This design was run with a modified .lib file in place of the original IHP SG13G2 PDK's. Gate delays, capacitances and power were changed (see the excerpt below), so these are not the results of the original IHP SG13G2. The PDK's .lef, .gds and wire RC files are unchanged.

### src/rtl/ram_sync_clr_if.sv
`default_nettype none
// ============================================================================
// Module : ram_sync_clr_if
// Brief  : Access/clear bus between the CPU core and ram_sync_clr.
// Rev    : 1.0  initial release
// ============================================================================
interface ram_sync_clr_if #(
  parameter int DATA_W = 8,
  parameter int ADDR_W = 8
);
  logic              ce;
  logic              we;
  logic [ADDR_W-1:0] addr;
  logic [DATA_W-1:0] data_in;
  logic              clr_req;
  logic [DATA_W-1:0] data_out;
  logic              rd_valid;
  logic              busy;

  modport master (
    output ce, we, addr, data_in, clr_req,
    input  data_out, rd_valid, busy
  );

  modport slave (
    input  ce, we, addr, data_in, clr_req,
    output data_out, rd_valid, busy
  );
endinterface
`default_nettype wire

### src/rtl/ram_sync_clr.sv
`default_nettype none
// ============================================================================
// Module : ram_sync_clr
// Brief  : Single-port synchronous RAM, registered read, hardware clear engine.
// Rev    : 1.0  initial release
// ============================================================================
module ram_sync_clr #(
  parameter int DATA_W       = 8,
  parameter int ADDR_W       = 8,
  parameter int DEPTH        = 256,
  parameter int RDW_MODE     = 0,
  parameter int CLR_ON_RESET = 1
) (
  input  logic            clk,
  input  logic            rst_n,
  ram_sync_clr_if.slave   bus
);

  localparam int              c_idx_w = (DEPTH > 1) ? $clog2(DEPTH) : 1;
  localparam logic [ADDR_W:0] c_depth = (ADDR_W + 1)'(DEPTH);
  localparam logic [c_idx_w-1:0] c_last = c_idx_w'(DEPTH - 1);

  typedef enum logic [0:0] {
    ST_IDLE  = 1'b0,
    ST_CLEAR = 1'b1
  } state_t;

  localparam state_t c_rst_state = (CLR_ON_RESET != 0) ? ST_CLEAR : ST_IDLE;

  logic [DATA_W-1:0]  r_mem [0:DEPTH-1];
  state_t             r_state;
  state_t             w_state_nxt;
  logic [c_idx_w-1:0] r_cnt;
  logic [c_idx_w-1:0] w_cnt_nxt;
  logic [DATA_W-1:0]  r_dout;
  logic [DATA_W-1:0]  w_dout_nxt;
  logic               r_rd_valid;
  logic               w_rd_valid_nxt;
  logic               w_mem_we;
  logic [c_idx_w-1:0] w_mem_idx;
  logic [DATA_W-1:0]  w_mem_wdata;
  logic               w_in_range;
  logic [c_idx_w-1:0] w_addr_idx;
  logic [DATA_W-1:0]  w_rd_word;

  // Addresses at or above DEPTH never touch the array and read back as zero.
  assign w_in_range = ({1'b0, bus.addr} < c_depth);
  assign w_addr_idx = bus.addr[c_idx_w-1:0];
  assign w_rd_word  = w_in_range ? r_mem[w_addr_idx] : '0;

  always_comb begin
    w_state_nxt    = r_state;
    w_cnt_nxt      = r_cnt;
    w_dout_nxt     = r_dout;
    w_rd_valid_nxt = 1'b0;
    w_mem_we       = 1'b0;
    w_mem_idx      = w_addr_idx;
    w_mem_wdata    = bus.data_in;

    case (r_state)
      ST_IDLE: begin
        if (bus.ce) begin
          w_rd_valid_nxt = 1'b1;
          if (bus.we) begin
            w_mem_we   = w_in_range;
            w_dout_nxt = ((RDW_MODE != 0) && w_in_range) ? bus.data_in : w_rd_word;
          end else begin
            w_dout_nxt = w_rd_word;
          end
        end
        if (bus.clr_req) begin
          w_state_nxt = ST_CLEAR;
          w_cnt_nxt   = '0;
        end
      end
      ST_CLEAR: begin
        w_mem_we    = 1'b1;
        w_mem_idx   = r_cnt;
        w_mem_wdata = '0;
        if (r_cnt == c_last) begin
          w_state_nxt = ST_IDLE;
          w_cnt_nxt   = '0;
        end else begin
          w_cnt_nxt = r_cnt + c_idx_w'(1);
        end
      end
      default: begin
        w_state_nxt = ST_IDLE;
        w_cnt_nxt   = '0;
      end
    endcase
  end

  always_ff @(posedge clk or negedge rst_n) begin
    if (!rst_n) begin
      r_state    <= c_rst_state;
      r_cnt      <= '0;
      r_dout     <= '0;
      r_rd_valid <= 1'b0;
    end else begin
      r_state    <= w_state_nxt;
      r_cnt      <= w_cnt_nxt;
      r_dout     <= w_dout_nxt;
      r_rd_valid <= w_rd_valid_nxt;
    end
  end

  // Array has no reset; writes are blocked while reset is held so an aborted
  // clear leaves the contents exactly as far as it got.
  always_ff @(posedge clk) begin
    if (w_mem_we && rst_n) begin
      r_mem[w_mem_idx] <= w_mem_wdata;
    end
  end

  assign bus.data_out = r_dout;
  assign bus.rd_valid = r_rd_valid;
  assign bus.busy     = (r_state == ST_CLEAR);

endmodule
`default_nettype wire

### src/flat_wrapper.sv
// flat-port wrapper written by rule: the top's interface ports become plain ports
module ram_sync_clr_flat 
#(
  parameter int DATA_W       = 8,
  parameter int ADDR_W       = 8,
  parameter int DEPTH        = 256,
  parameter int RDW_MODE     = 0,
  parameter int CLR_ON_RESET = 1
)
  (clk, rst_n, bus_ce, bus_we, bus_addr, bus_data_in, bus_clr_req, bus_data_out, bus_rd_valid, bus_busy);
  ram_sync_clr_if #(.DATA_W(DATA_W), .ADDR_W(ADDR_W)) bus_i ();
  input  logic clk;
  input  logic rst_n;
  input wire logic [$bits(bus_i.ce)-1:0] bus_ce;
  input wire logic [$bits(bus_i.we)-1:0] bus_we;
  input wire logic [$bits(bus_i.addr)-1:0] bus_addr;
  input wire logic [$bits(bus_i.data_in)-1:0] bus_data_in;
  input wire logic [$bits(bus_i.clr_req)-1:0] bus_clr_req;
  output wire logic [$bits(bus_i.data_out)-1:0] bus_data_out;
  output wire logic [$bits(bus_i.rd_valid)-1:0] bus_rd_valid;
  output wire logic [$bits(bus_i.busy)-1:0] bus_busy;
  assign bus_i.ce = bus_ce;
  assign bus_i.we = bus_we;
  assign bus_i.addr = bus_addr;
  assign bus_i.data_in = bus_data_in;
  assign bus_i.clr_req = bus_clr_req;
  assign bus_data_out = bus_i.data_out;
  assign bus_rd_valid = bus_i.rd_valid;
  assign bus_busy = bus_i.busy;
  ram_sync_clr #(.DATA_W(DATA_W), .ADDR_W(ADDR_W), .DEPTH(DEPTH), .RDW_MODE(RDW_MODE), .CLR_ON_RESET(CLR_ON_RESET)) u_core (.clk(clk), .rst_n(rst_n), .bus(bus_i));
endmodule
### config.mk
export PLATFORM = ihp-sg13g2
export DESIGN_NAME = ram_sync_clr_flat
export DESIGN_NICKNAME = d
export VERILOG_FILES = /design/src/rtl/ram_sync_clr_if.sv /design/src/rtl/ram_sync_clr.sv /design/src/flat_wrapper.sv
export SDC_FILE = /design/constraint.sdc
export NUM_CORES = 2
export LEC_CHECK = 0
export BUFFER_PORTS_ARGS = -buffer_cell sg13g2_buf_2
export CORE_MARGIN = 20
export CORE_UTILIZATION = 35
export CTS_BUF_LIST = sg13g2_buf_4 sg13g2_buf_8 sg13g2_buf_16
export CTS_CLUSTER_SIZE = 6
export DETAILED_ROUTE_END_ITERATION = 16
export GPL_ROUTABILITY_DRIVEN = 1
export HOLD_SLACK_MARGIN = 0.15
export LIB_FILES = /design/modified/sg13g2_stdcell_typ_1p20V_25C.lib
export PLACE_DENSITY = 0.53
export SYNTH_ARGS = -nofsm -noshare
export SYNTH_HDL_FRONTEND = slang
export SYNTH_SLANG_ARGS = --single-unit
### constraint.sdc
create_clock -name clk -period 3.3 [get_ports clk]
set_input_delay 0.165 -clock clk [delete_from_list [all_inputs] [get_ports clk]]
set_output_delay 0.165 -clock clk [all_outputs]
set_load 0.005 [all_outputs]
### ihp-sg13g2_excerpts/config.mk
# Excerpt of ihp-sg13g2/config.mk
# A value set with ?= is a default, which the design's own settings replace.
export DONT_USE_CELLS += \
sg13g2_lgcp_1 \
sg13g2_sighold \
sg13g2_slgcp_1 \
sg13g2_dfrbp_2
export IO_PLACER_V ?= Metal2
export IO_PLACER_H ?= Metal3
export MIN_ROUTING_LAYER    ?= Metal2
export MAX_ROUTING_LAYER    ?= Metal5
### ihp-sg13g2_excerpts/tech.lef
# Excerpt of ihp-sg13g2/lef/sg13g2_tech.lef
LAYER Metal1
  TYPE ROUTING ;
  DIRECTION HORIZONTAL ;
  PITCH 0.42 ;
  WIDTH 0.16 ;
END Metal1
LAYER Metal2
  TYPE ROUTING ;
  DIRECTION VERTICAL ;
  PITCH 0.48 ;
  WIDTH 0.20 ;
END Metal2
LAYER Metal3
  TYPE ROUTING ;
  DIRECTION HORIZONTAL ;
  PITCH 0.42 ;
  WIDTH 0.20 ;
END Metal3
LAYER Metal4
  TYPE ROUTING ;
  DIRECTION VERTICAL ;
  PITCH 0.48 ;
  WIDTH 0.20 ;
END Metal4
LAYER Metal5
  TYPE ROUTING ;
  DIRECTION HORIZONTAL ;
  PITCH 0.42 ;
  WIDTH 0.20 ;
END Metal5
# Excerpt of ihp-sg13g2/lef/sg13g2_stdcell.lef
SITE CoreSite
  CLASS CORE ;
  SIZE 0.48 BY 3.78 ;
END CoreSite
### ihp-sg13g2_excerpts/setRC.tcl
# Excerpt of ihp-sg13g2/setRC.tcl
# kohm/um and pF/um, for estimates until the routed wires are extracted.
set_layer_rc -layer Metal2 -resistance 2.53519E-03 -capacitance 1.69121E-04
set_layer_rc -layer Metal3 -resistance 1.54329E-03 -capacitance 1.82832E-04
set_layer_rc -layer Metal4 -resistance 6.31424E-04 -capacitance 1.66454E-04
set_layer_rc -layer Metal5 -resistance 6.84051E-04 -capacitance 8.57431E-05
set_wire_rc -signal -resistance 2.07259E-03 -capacitance 1.73072E-04
set_wire_rc -clock -resistance 2.48603E-03 -capacitance 1.44812E-04
### ihp-sg13g2_excerpts/modified/cells.lib
/* modified .lib: these are not the original PDK's values */
/* An excerpt, not the whole library; the values are the modified ones that the flow read. It holds,
   for a selection of cell families, the type with the most instances after synthesis. Some cells of
   the worst setup path after synthesis are included. Delay tables are given for some arcs of that
   path, cut to the rows and columns near its slews and loads. Where several tables fit an arc's
   edges, the slowest sets its delay; tables that set no delay on this path are left out. The other
   tables are samples, cut to their first index points. Everything else is left out. */
/* /design/modified/sg13g2_stdcell_typ_1p20V_25C.lib (modified) */
library (sg13g2_stdcell_typ_1p20V_25C) {
  delay_model : table_lookup;
  capacitive_load_unit (1,pf);
  leakage_power_unit : "1pW";
  time_unit : "1ns";
  voltage_unit : "1V";
  nom_voltage : 1.2;
  power_lut_template (POWER_7x7ds1) {
    variable_1 : input_transition_time;
    variable_2 : total_output_net_capacitance;
  }
  lu_table_template (TIMING_DELAY_7x7ds1) {
    variable_1 : input_net_transition;
    variable_2 : total_output_net_capacitance;
  }
  power_lut_template (passive_POWER_7x1ds1) {
    variable_1 : input_transition_time;
  }
  cell (sg13g2_a221oi_1) {
    area : 14.5152;
    pin (Y) {
      direction : "output";
      function : "!((A1*A2)+(B1*B2)+C1)";
      timing () {
        related_pin : "A2";
        timing_sense : negative_unate;
        timing_type : combinational;
        when : "(A1 * B1 * !B2 * !C1)";
        cell_rise (TIMING_DELAY_7x7ds1) {
          index_1 ("0.0186, 0.0966");
          index_2 ("0.001, 0.0234");
          values ( \
            "0.1032, 0.276903", \
            "0.129533, 0.304329" \
          );
        }
      }
    }
    pin (A1) {
      direction : "input";
      capacitance : 0.00332254;
    }
    pin (A2) {
      direction : "input";
      capacitance : 0.00336277;
    }
    pin (B1) {
      direction : "input";
      capacitance : 0.00327547;
    }
    pin (B2) {
      direction : "input";
      capacitance : 0.00338306;
    }
    pin (C1) {
      direction : "input";
      capacitance : 0.00319861;
    }
  }
  cell (sg13g2_a22oi_1) {
    area : 10.8486;
    cell_leakage_power : 176.359;
    pin (Y) {
      direction : "output";
      function : "!((A1*A2)+(B1*B2))";
    }
    pin (A1) {
      direction : "input";
      capacitance : 0.00347604;
    }
    pin (A2) {
      direction : "input";
      capacitance : 0.00346717;
    }
    pin (B1) {
      direction : "input";
      capacitance : 0.00340241;
    }
    pin (B2) {
      direction : "input";
      capacitance : 0.00337724;
    }
  }
  cell (sg13g2_and2_1) {
    area : 9.072;
    cell_leakage_power : 203.663;
    pin (X) {
      direction : "output";
      function : "(A*B)";
      timing () {
        related_pin : "A";
        timing_sense : positive_unate;
        timing_type : combinational;
        cell_rise (TIMING_DELAY_7x7ds1) {
          index_1 ("0.0186, 0.0966, 0.174");
          index_2 ("0.001, 0.0234, 0.039");
          values ( \
            "0.0550269, 0.112118, 0.148392", \
            "0.0817444, 0.139643, 0.175854", \
            "0.0992771, 0.157862, 0.19426" \
          );
        }
      }
    }
    pin (A) {
      direction : "input";
      capacitance : 0.00226288;
    }
    pin (B) {
      direction : "input";
      capacitance : 0.00225715;
    }
  }
  cell (sg13g2_buf_16) {
    area : 45.36;
    pin (X) {
      direction : "output";
      function : "A";
      timing () {
        related_pin : "A";
        timing_sense : positive_unate;
        timing_type : combinational;
        cell_rise (TIMING_DELAY_7x7ds1) {
          index_1 ("0.0186, 0.0966");
          index_2 ("0.001, 0.3744");
          values ( \
            "0.0481339, 0.11175", \
            "0.0805046, 0.145147" \
          );
        }
      }
    }
    pin (A) {
      direction : "input";
      capacitance : 0.0153449;
    }
  }
  cell (sg13g2_buf_8) {
    area : 23.5872;
    cell_leakage_power : 824.301;
    pin (X) {
      direction : "output";
      function : "A";
      timing () {
        related_pin : "A";
        timing_sense : positive_unate;
        timing_type : combinational;
        cell_rise (TIMING_DELAY_7x7ds1) {
          index_1 ("0.0186, 0.0966, 0.174");
          index_2 ("0.001, 0.1872");
          values ( \
            "0.0480485, 0.110691", \
            "0.0805635, 0.144218", \
            "0.101717, 0.16706" \
          );
        }
      }
    }
    pin (A) {
      direction : "input";
      capacitance : 0.0077092;
    }
  }
  cell (sg13g2_dfrbpq_1) {
    area : 48.9888;
    cell_leakage_power : 627.935;
    pin (Q) {
      direction : "output";
      function : "IQ";
      timing () {
        related_pin : "CLK";
        timing_sense : non_unate;
        timing_type : rising_edge;
        cell_rise (TIMING_DELAY_7x7ds1) {
          index_1 ("0.0186, 0.0966");
          index_2 ("0.001, 0.0234");
          values ( \
            "0.12036, 0.170598", \
            "0.14929, 0.199971" \
          );
        }
      }
    }
    pin (CLK) {
      direction : "input";
      capacitance : 0.00210496;
      internal_power () {
        rise_power (passive_POWER_7x1ds1) {
          index_1 ("0.0186, 0.0966");
          values ( \
            "0.0170121, 0.0164172" \
          );
        }
      }
    }
    pin (D) {
      direction : "input";
      capacitance : 0.00107891;
    }
    pin (RESET_B) {
      direction : "input";
      capacitance : 0.00386586;
    }
    ff (IQ,IQN) {
      clear : "RESET_B'";
      clocked_on : "CLK";
      next_state : "D";
    }
  }
  cell (sg13g2_inv_1) {
    area : 5.4432;
    cell_leakage_power : 76.2339;
    pin (Y) {
      direction : "output";
      function : "!(A)";
      timing () {
        related_pin : "A";
        timing_sense : negative_unate;
        timing_type : combinational;
        cell_rise (TIMING_DELAY_7x7ds1) {
          index_1 ("0.0186, 0.0966");
          index_2 ("0.001, 0.0234");
          values ( \
            "0.0199478, 0.08235", \
            "0.0386384, 0.123558" \
          );
        }
      }
    }
    pin (A) {
      direction : "input";
      capacitance : 0.00263805;
    }
  }
  cell (sg13g2_mux2_1) {
    area : 18.144;
    cell_leakage_power : 253.729;
    pin (X) {
      direction : "output";
      function : "(!S*A0)+(S*A1)";
      internal_power () {
        related_pin : "S";
        rise_power (POWER_7x7ds1) {
          index_1 ("0.0186, 0.0966, 0.174");
          index_2 ("0.001, 0.0234, 0.039");
          values ( \
            "0.00998445, 0.0104031, 0.0104334", \
            "0.00988397, 0.0102814, 0.0103456", \
            "0.00984965, 0.0101692, 0.010237" \
          );
        }
      }
    }
    pin (A0) {
      direction : "input";
      capacitance : 0.00255811;
    }
    pin (A1) {
      direction : "input";
      capacitance : 0.00265384;
    }
    pin (S) {
      direction : "input";
      capacitance : 0.00464629;
    }
  }
  cell (sg13g2_mux4_1) {
    area : 38.1024;
    pin (X) {
      direction : "output";
      function : "(A0*(!S0*!S1))+(A1*(S0*!S1))+(A2*(!S0*S1))+(A3*(S0*S1))";
      timing () {
        related_pin : "A1";
        timing_sense : positive_unate;
        timing_type : combinational;
        cell_fall (TIMING_DELAY_7x7ds1) {
          index_1 ("0.0186, 0.0966");
          index_2 ("0.001, 0.0234");
          values ( \
            "0.166638, 0.248562", \
            "0.198106, 0.280099" \
          );
        }
      }
    }
    pin (A0) {
      direction : "input";
      capacitance : 0.00255981;
    }
    pin (A1) {
      direction : "input";
      capacitance : 0.00253896;
    }
    pin (A2) {
      direction : "input";
      capacitance : 0.00255857;
    }
    pin (A3) {
      direction : "input";
      capacitance : 0.00261539;
    }
    pin (S0) {
      direction : "input";
      capacitance : 0.00758888;
    }
    pin (S1) {
      direction : "input";
      capacitance : 0.00461661;
    }
  }
  cell (sg13g2_nand2_1) {
    area : 7.2576;
    cell_leakage_power : 164.929;
    pin (Y) {
      direction : "output";
      function : "!(A*B)";
    }
    pin (A) {
      direction : "input";
      capacitance : 0.00294365;
    }
    pin (B) {
      direction : "input";
      capacitance : 0.00303768;
    }
  }
  cell (sg13g2_nand3_1) {
    area : 9.072;
    pin (Y) {
      direction : "output";
      function : "!(A*B*C)";
      timing () {
        related_pin : "C";
        timing_sense : negative_unate;
        timing_type : combinational;
        cell_rise (TIMING_DELAY_7x7ds1) {
          index_1 ("0.0186, 0.0966");
          index_2 ("0.001, 0.0234");
          values ( \
            "0.0364085, 0.111237", \
            "0.0716342, 0.161927" \
          );
        }
        cell_fall (TIMING_DELAY_7x7ds1) {
          index_1 ("0.0186, 0.0966, 0.174");
          index_2 ("0.001, 0.0234");
          values ( \
            "0.0662953, 0.223315", \
            "0.0961558, 0.259565", \
            "0.115871, 0.290212" \
          );
        }
      }
    }
    pin (A) {
      direction : "input";
      capacitance : 0.00293737;
    }
    pin (B) {
      direction : "input";
      capacitance : 0.00306968;
    }
    pin (C) {
      direction : "input";
      capacitance : 0.00303875;
    }
  }
  cell (sg13g2_nor2_2) {
    area : 10.8864;
    cell_leakage_power : 180.788;
    pin (Y) {
      direction : "output";
      function : "!(A+B)";
      timing () {
        related_pin : "A";
        timing_sense : negative_unate;
        timing_type : combinational;
        cell_rise (TIMING_DELAY_7x7ds1) {
          index_1 ("0.0186, 0.0966");
          index_2 ("0.001, 0.0234");
          values ( \
            "0.0409704, 0.110451", \
            "0.0652372, 0.142374" \
          );
        }
      }
    }
    pin (A) {
      direction : "input";
      capacitance : 0.00586135;
    }
    pin (B) {
      direction : "input";
      capacitance : 0.00566036;
    }
  }
  cell (sg13g2_o21ai_1) {
    area : 9.072;
    cell_leakage_power : 150.702;
    pin (Y) {
      direction : "output";
      function : "!((A1+A2)*B1)";
      timing () {
        related_pin : "A1";
        timing_sense : negative_unate;
        timing_type : combinational;
        cell_rise (TIMING_DELAY_7x7ds1) {
          index_1 ("0.0186, 0.0966");
          index_2 ("0.001, 0.0234, 0.039");
          values ( \
            "0.0715204, 0.239281, 0.354153", \
            "0.102023, 0.273954, 0.389129" \
          );
        }
      }
      internal_power () {
        related_pin : "B1";
        rise_power (POWER_7x7ds1) {
          index_1 ("0.0186, 0.0966, 0.174");
          index_2 ("0.001, 0.0234, 0.039");
          values ( \
            "0.00238207, 0.00310443, 0.00309371", \
            "0.00216635, 0.00277245, 0.00282726", \
            "0.00237491, 0.00256898, 0.00276077" \
          );
        }
      }
    }
    pin (A1) {
      direction : "input";
      capacitance : 0.00354013;
    }
    pin (A2) {
      direction : "input";
      capacitance : 0.00350763;
    }
    pin (B1) {
      direction : "input";
      capacitance : 0.00337011;
    }
  }
  cell (sg13g2_or2_1) {
    area : 9.072;
    cell_leakage_power : 133.278;
    pin (X) {
      direction : "output";
      function : "(A+B)";
      timing () {
        related_pin : "A";
        timing_sense : positive_unate;
        timing_type : combinational;
        cell_rise (TIMING_DELAY_7x7ds1) {
          index_1 ("0.0186, 0.0966, 0.174");
          index_2 ("0.001, 0.0234");
          values ( \
            "0.0366384, 0.0795216", \
            "0.0607948, 0.104018", \
            "0.0763731, 0.120162" \
          );
        }
      }
    }
    pin (A) {
      direction : "input";
      capacitance : 0.00199969;
    }
    pin (B) {
      direction : "input";
      capacitance : 0.00186067;
    }
  }
  cell (sg13g2_tiehi) {
    area : 7.2576;
    cell_leakage_power : 65.034;
    pin (L_HI) {
      direction : "output";
      function : "1";
    }
  }
  cell (sg13g2_xnor2_1) {
    area : 14.5152;
    cell_leakage_power : 286.307;
    pin (Y) {
      direction : "output";
      function : "!(A^B)";
      timing () {
        related_pin : "A";
        timing_sense : non_unate;
        timing_type : combinational;
        cell_rise (TIMING_DELAY_7x7ds1) {
          index_1 ("0.0186, 0.0966, 0.174");
          index_2 ("0.001, 0.0234");
          values ( \
            "0.0353575, 0.12117", \
            "0.0532596, 0.142079", \
            "0.0643807, 0.160139" \
          );
        }
      }
    }
    pin (A) {
      direction : "input";
      capacitance : 0.00483474;
    }
    pin (B) {
      direction : "input";
      capacitance : 0.00437595;
    }
  }
}
# results with the modified .lib
== Cells and area after synthesis, for the excerpt's cell types ==
{| class="wikitable"
|+ Instances and area
! cell !! count !! area of all instances (µm²)
|-
| dfrbpq_1 || 2066 || 101210.9
|-
| o21ai_1 || 1120 || 10160.6
|-
| mux2_1 || 1114 || 20212.4
|-
| nand2_1 || 1019 || 7395.5
|-
| mux4_1 || 503 || 19165.5
|-
| buf_8 || 343 || 8090.4
|-
| nor2_2 || 122 || 1328.1
|-
| buf_16 || 119 || 5397.8
|-
| a22oi_1 || 91 || 987.2
|-
| nand3_1 || 62 || 562.5
|-
| a221oi_1 || 55 || 798.3
|-
| and2_1 || 24 || 217.7
|-
| or2_1 || 24 || 217.7
|-
| inv_1 || 14 || 76.2
|-
| xnor2_1 || 1 || 14.5
|-
| tiehi || 1 || 7.3
|-
| other types (24) || 1069 || 10788.4
|-
| total || 7747 || 186631.2
|}

== Cell delays on the worst setup path before layout ==
No wires, ideal clock.

* Kind: input-to-reg
* Arrival at the input port: 0.1650 ns

{| class="wikitable"
|+ Arcs
! cell !! arc !! transitions !! slew at the input (ns) !! output load (pF) !! cell delay (ns) !! output arrival (ns)
|-
| buf_16 || A -> X || rise -> rise || 0.0000 || 0.0525 || 0.0492 || 0.2142
|-
| buf_16 || A -> X || rise -> rise || 0.0225 || 0.1014 || 0.0669 || 0.2810
|-
| buf_16 || A -> X || rise -> rise || 0.0336 || 0.0871 || 0.0691 || 0.3501
|-
| buf_8 || A -> X || rise -> rise || 0.0310 || 0.0861 || 0.0819 || 0.4320
|-
| mux4_1 || S0 -> X || rise -> fall || 0.0481 || 0.0025 || 0.2217 || 0.6537
|-
| mux4_1 || A1 -> X || fall -> fall || 0.0381 || 0.0033 || 0.1830 || 0.8366
|-
| a221oi_1 || A2 -> Y || fall -> rise || 0.0407 || 0.0032 || 0.1274 || 0.9641
|-
| nand3_1 || C -> Y || rise -> fall || 0.0951 || 0.0029 || 0.1096 || 1.0736
|-
| nand3_1 || C -> Y || fall -> rise || 0.0658 || 0.0032 || 0.0659 || 1.1395
|-
| nand2_1 || B -> Y || rise -> fall || 0.0486 || 0.0011 || 0.0521 || 1.1916
|}

* Arrival time: 1.1916 ns
* Required time: 3.2060 ns
* Slack: 2.0144 ns

# results with the modified .lib
==> metrics.cfg <==
[worst_setup_path]
critPathMaxFanout=8
end_kind=flop
crit_type=reg2reg
critPathRequiredTime_ns=3.58
cp_data_arrival_time_ns=3.02
critPathLaunchType=flop

[global_routing]
track_usage_pct=9.95
grt_max_degree=9
busiest_layer=Metal2
use_metal2_pct=22.8
globalRoutemetal4Util_pct=0.257
globalRoutemetal3Util_pct=17.2
antenna_found_initial=11
grt_pass1_wl_um=648000
grt_overflow_total=0
grt_pass1_vias=68720

[logic_synthesis]
ys_seq_area_share_pct=54.2
syn_inst=7747
yosysMostFrequentCell=dfrbpq_1
yosysTopAreaCell=dfrbpq_1
synth_top_area_share_pct=54.2
synth_flop_cell=dfrbpq_1
synth_area_um2=187000
syn_avg_cell_area_um2=24.1
synth-seq-cells=2066
synthTopCellsByArea=dfrbpq_1 (54%), mux2_1 (11%), mux4_1 (10%), o21ai_1 (5.4%), buf_8 (4.3%)
synthDistinctLibCells=40
ys_warn_count=1
synth_common_cells=dfrbpq_1 (2066), o21ai_1 (1120), mux2_1 (1114), nand2_1 (1019), mux4_1 (503)

[layout]
final_area_um2=213000
multi_input_area_um2=66900
nets=10383
area_growth_pct=13.9
fin_cells=10405
num-fill-cells=31064
register_area_um2=101000
final_core_util_pct=40.2
drive_gt1_share_pct=10.3

[placed_design]
io_buffers=30
place_hpwl_um=360000
dp_cells=9933
place_area_um2=192000
gp_congestion=0.488

[timing]
min_period_over_period_pct=83.1
fanout_violations=1
maxSlewHeadroom_pct=53.8
hold_viol=0
slew_violations=0
min_period_ns=2.74
rsz0062_at_grt=no
setup_tns_ns=0
setup_violations=0
worstMarginPinSlew_ns=1.16
fmax_mhz=365
fin_worst_skew_ns=0.0179

[flow_run]
maxCapViolations=0

[run_status]
violations=fanout limit
status=finished, violations left

[clocking]
insertion_delay_ns=0.38
cts-root-buf=buf_16
cts_buffers=418
clk_pin_slew_worst_paths_ns=0.02
cts_tree=built
cts_setup_buffers=0
cts_buffer_depth=4
cts_resized=0
clock_sinks=2066
htree_levels=6
hold_buffers=9

[detailed_routing]
drc=0
ant_nets=0
drtIter0Drc=4246
drt_pass1_iterations=5
num_vias=66791
drt-vias-per-instance=6.42
avgRoutedWirePerCell_um=45.5
routed_wl_um=474000

[power]
power_leakage_nw=24000
irDropWorstVdd_v=0.0318
powerDensity_nw_per_um2=471
p_total_mw=100

[floorplanning]
ios=31
core_um2=530000
die_x_um=770
start_util_pct=35.2
die_h_um=770
tap_cells=0
rows=192
dieArea_um2=593000

[hold_path]
hold_class=reg2reg

## area by class of cell
class | instances | share of cell area, %
tie cells | 2048 | 6.99
flip-flops and latches | 2066 | 47.6
repair buffers | 1084 | 4.08
clock buffers | 458 | 9.76
multi-input cells | 4722 | 31.5
diodes | 5 | 0.0128
inverters | 22 | 0.0683
## kinds of logic (layout without fill, tap and decap cells)
family / Yosys count / after routing / share of synthesized area [%]
AOI/OAI and AO/OA: 1334 / 1334 / 6.77
xor gates and xnor gates: 1 / 1 / 0.00778
buffers and inverters: 958 / 1564 / 9.90
DFF: 2066 / 2066 / 54.2
muxes: 1617 / 1617 / 21.1
other: 1 / 2053 / 0.00389
and+or+nand+nor: 1770 / 1770 / 7.99
## power breakdown
group          switching, mW  total [mW]  internal [mW]
combinational           1.68        2.95           1.27
sequential            0.0647        52.6           52.5
clock                   8.07        44.7           36.6
## metal layers
metal	vias up	wire length, µm
Metal1	32785	-
Metal2	32308	234000
Metal3	1638	222000
Metal4	60	16200
Metal5	-	830
## stage by stage
step / hold WS, ns / setup WS (ns)
finish: 0.232 / 0.557
global route: 0.211 / 0.400
CTS: 0.206 / 0.611
detailed placement: 0.231 / 0.440
global placement: 0.227 / 0.348
floorplan: 0.219 / 2.01
## sequential cells by signal (all words and copies together) (netlist names)
signal and flops:
u_core.bus.busy 1, u_core.bus.data_out 8, u_core.bus.rd_valid 1, u_core.r_cnt 8, u_core.r_mem 2048
## worst paths after layout
kind	start	endpoint	slack, ns	cells past startpoint
worst max-delay path	u_core.bus.busy$_DFF_PN1_	u_core.r_mem[53][0]$_DFFE_PP_	0.56	10
worst min-delay path	u_core.r_mem[20][5]$_DFFE_PP_	u_core.r_mem[20][5]$_DFFE_PP_	0.23	2
worst max register to register	u_core.bus.busy$_DFF_PN1_	u_core.r_mem[53][0]$_DFFE_PP_	0.56	10
worst min register to register	u_core.r_mem[20][5]$_DFFE_PP_	u_core.r_mem[20][5]$_DFFE_PP_	0.23	2
max in group asynchronous	rst_n	u_core.bus.data_out[4]$_DFFE_PN0P_	2.63	3
min in group asynchronous	rst_n	u_core.bus.data_out[2]$_DFFE_PN0P_	0.39	2
## critical path: stages (launching register included)
cell	delay [ns]
dfrbpq_1	0.15
buf_1	0.15
buf_1	0.17
mux2_1	0.25
inv_1	0.05
nand3_1	0.30
nor2_2	0.64
nand2_1	0.57
buf_1	0.22
nand2_1	0.08
o21ai_1	0.05
## layout by cell type, fill, tap and decap left out, types with 62 or more instances in the layout
cell type  Yosys  final
mux2_1      1114   1114
mux4_1       503    503
nand2b_1      85     85
nor2_1        92     92
dfrbpq_1    2066   2066
a22oi_1       91     91
o21ai_1     1120   1120
nor2_2       122    122
tiehi          1   2048
buf_1        222    848
buf_16       119    457
buf_2         78    179
nand2_2      244    244
nand2_1     1019   1019
nand3_1       62     62
No activity file was read; power rests on OpenSTA's default activity.
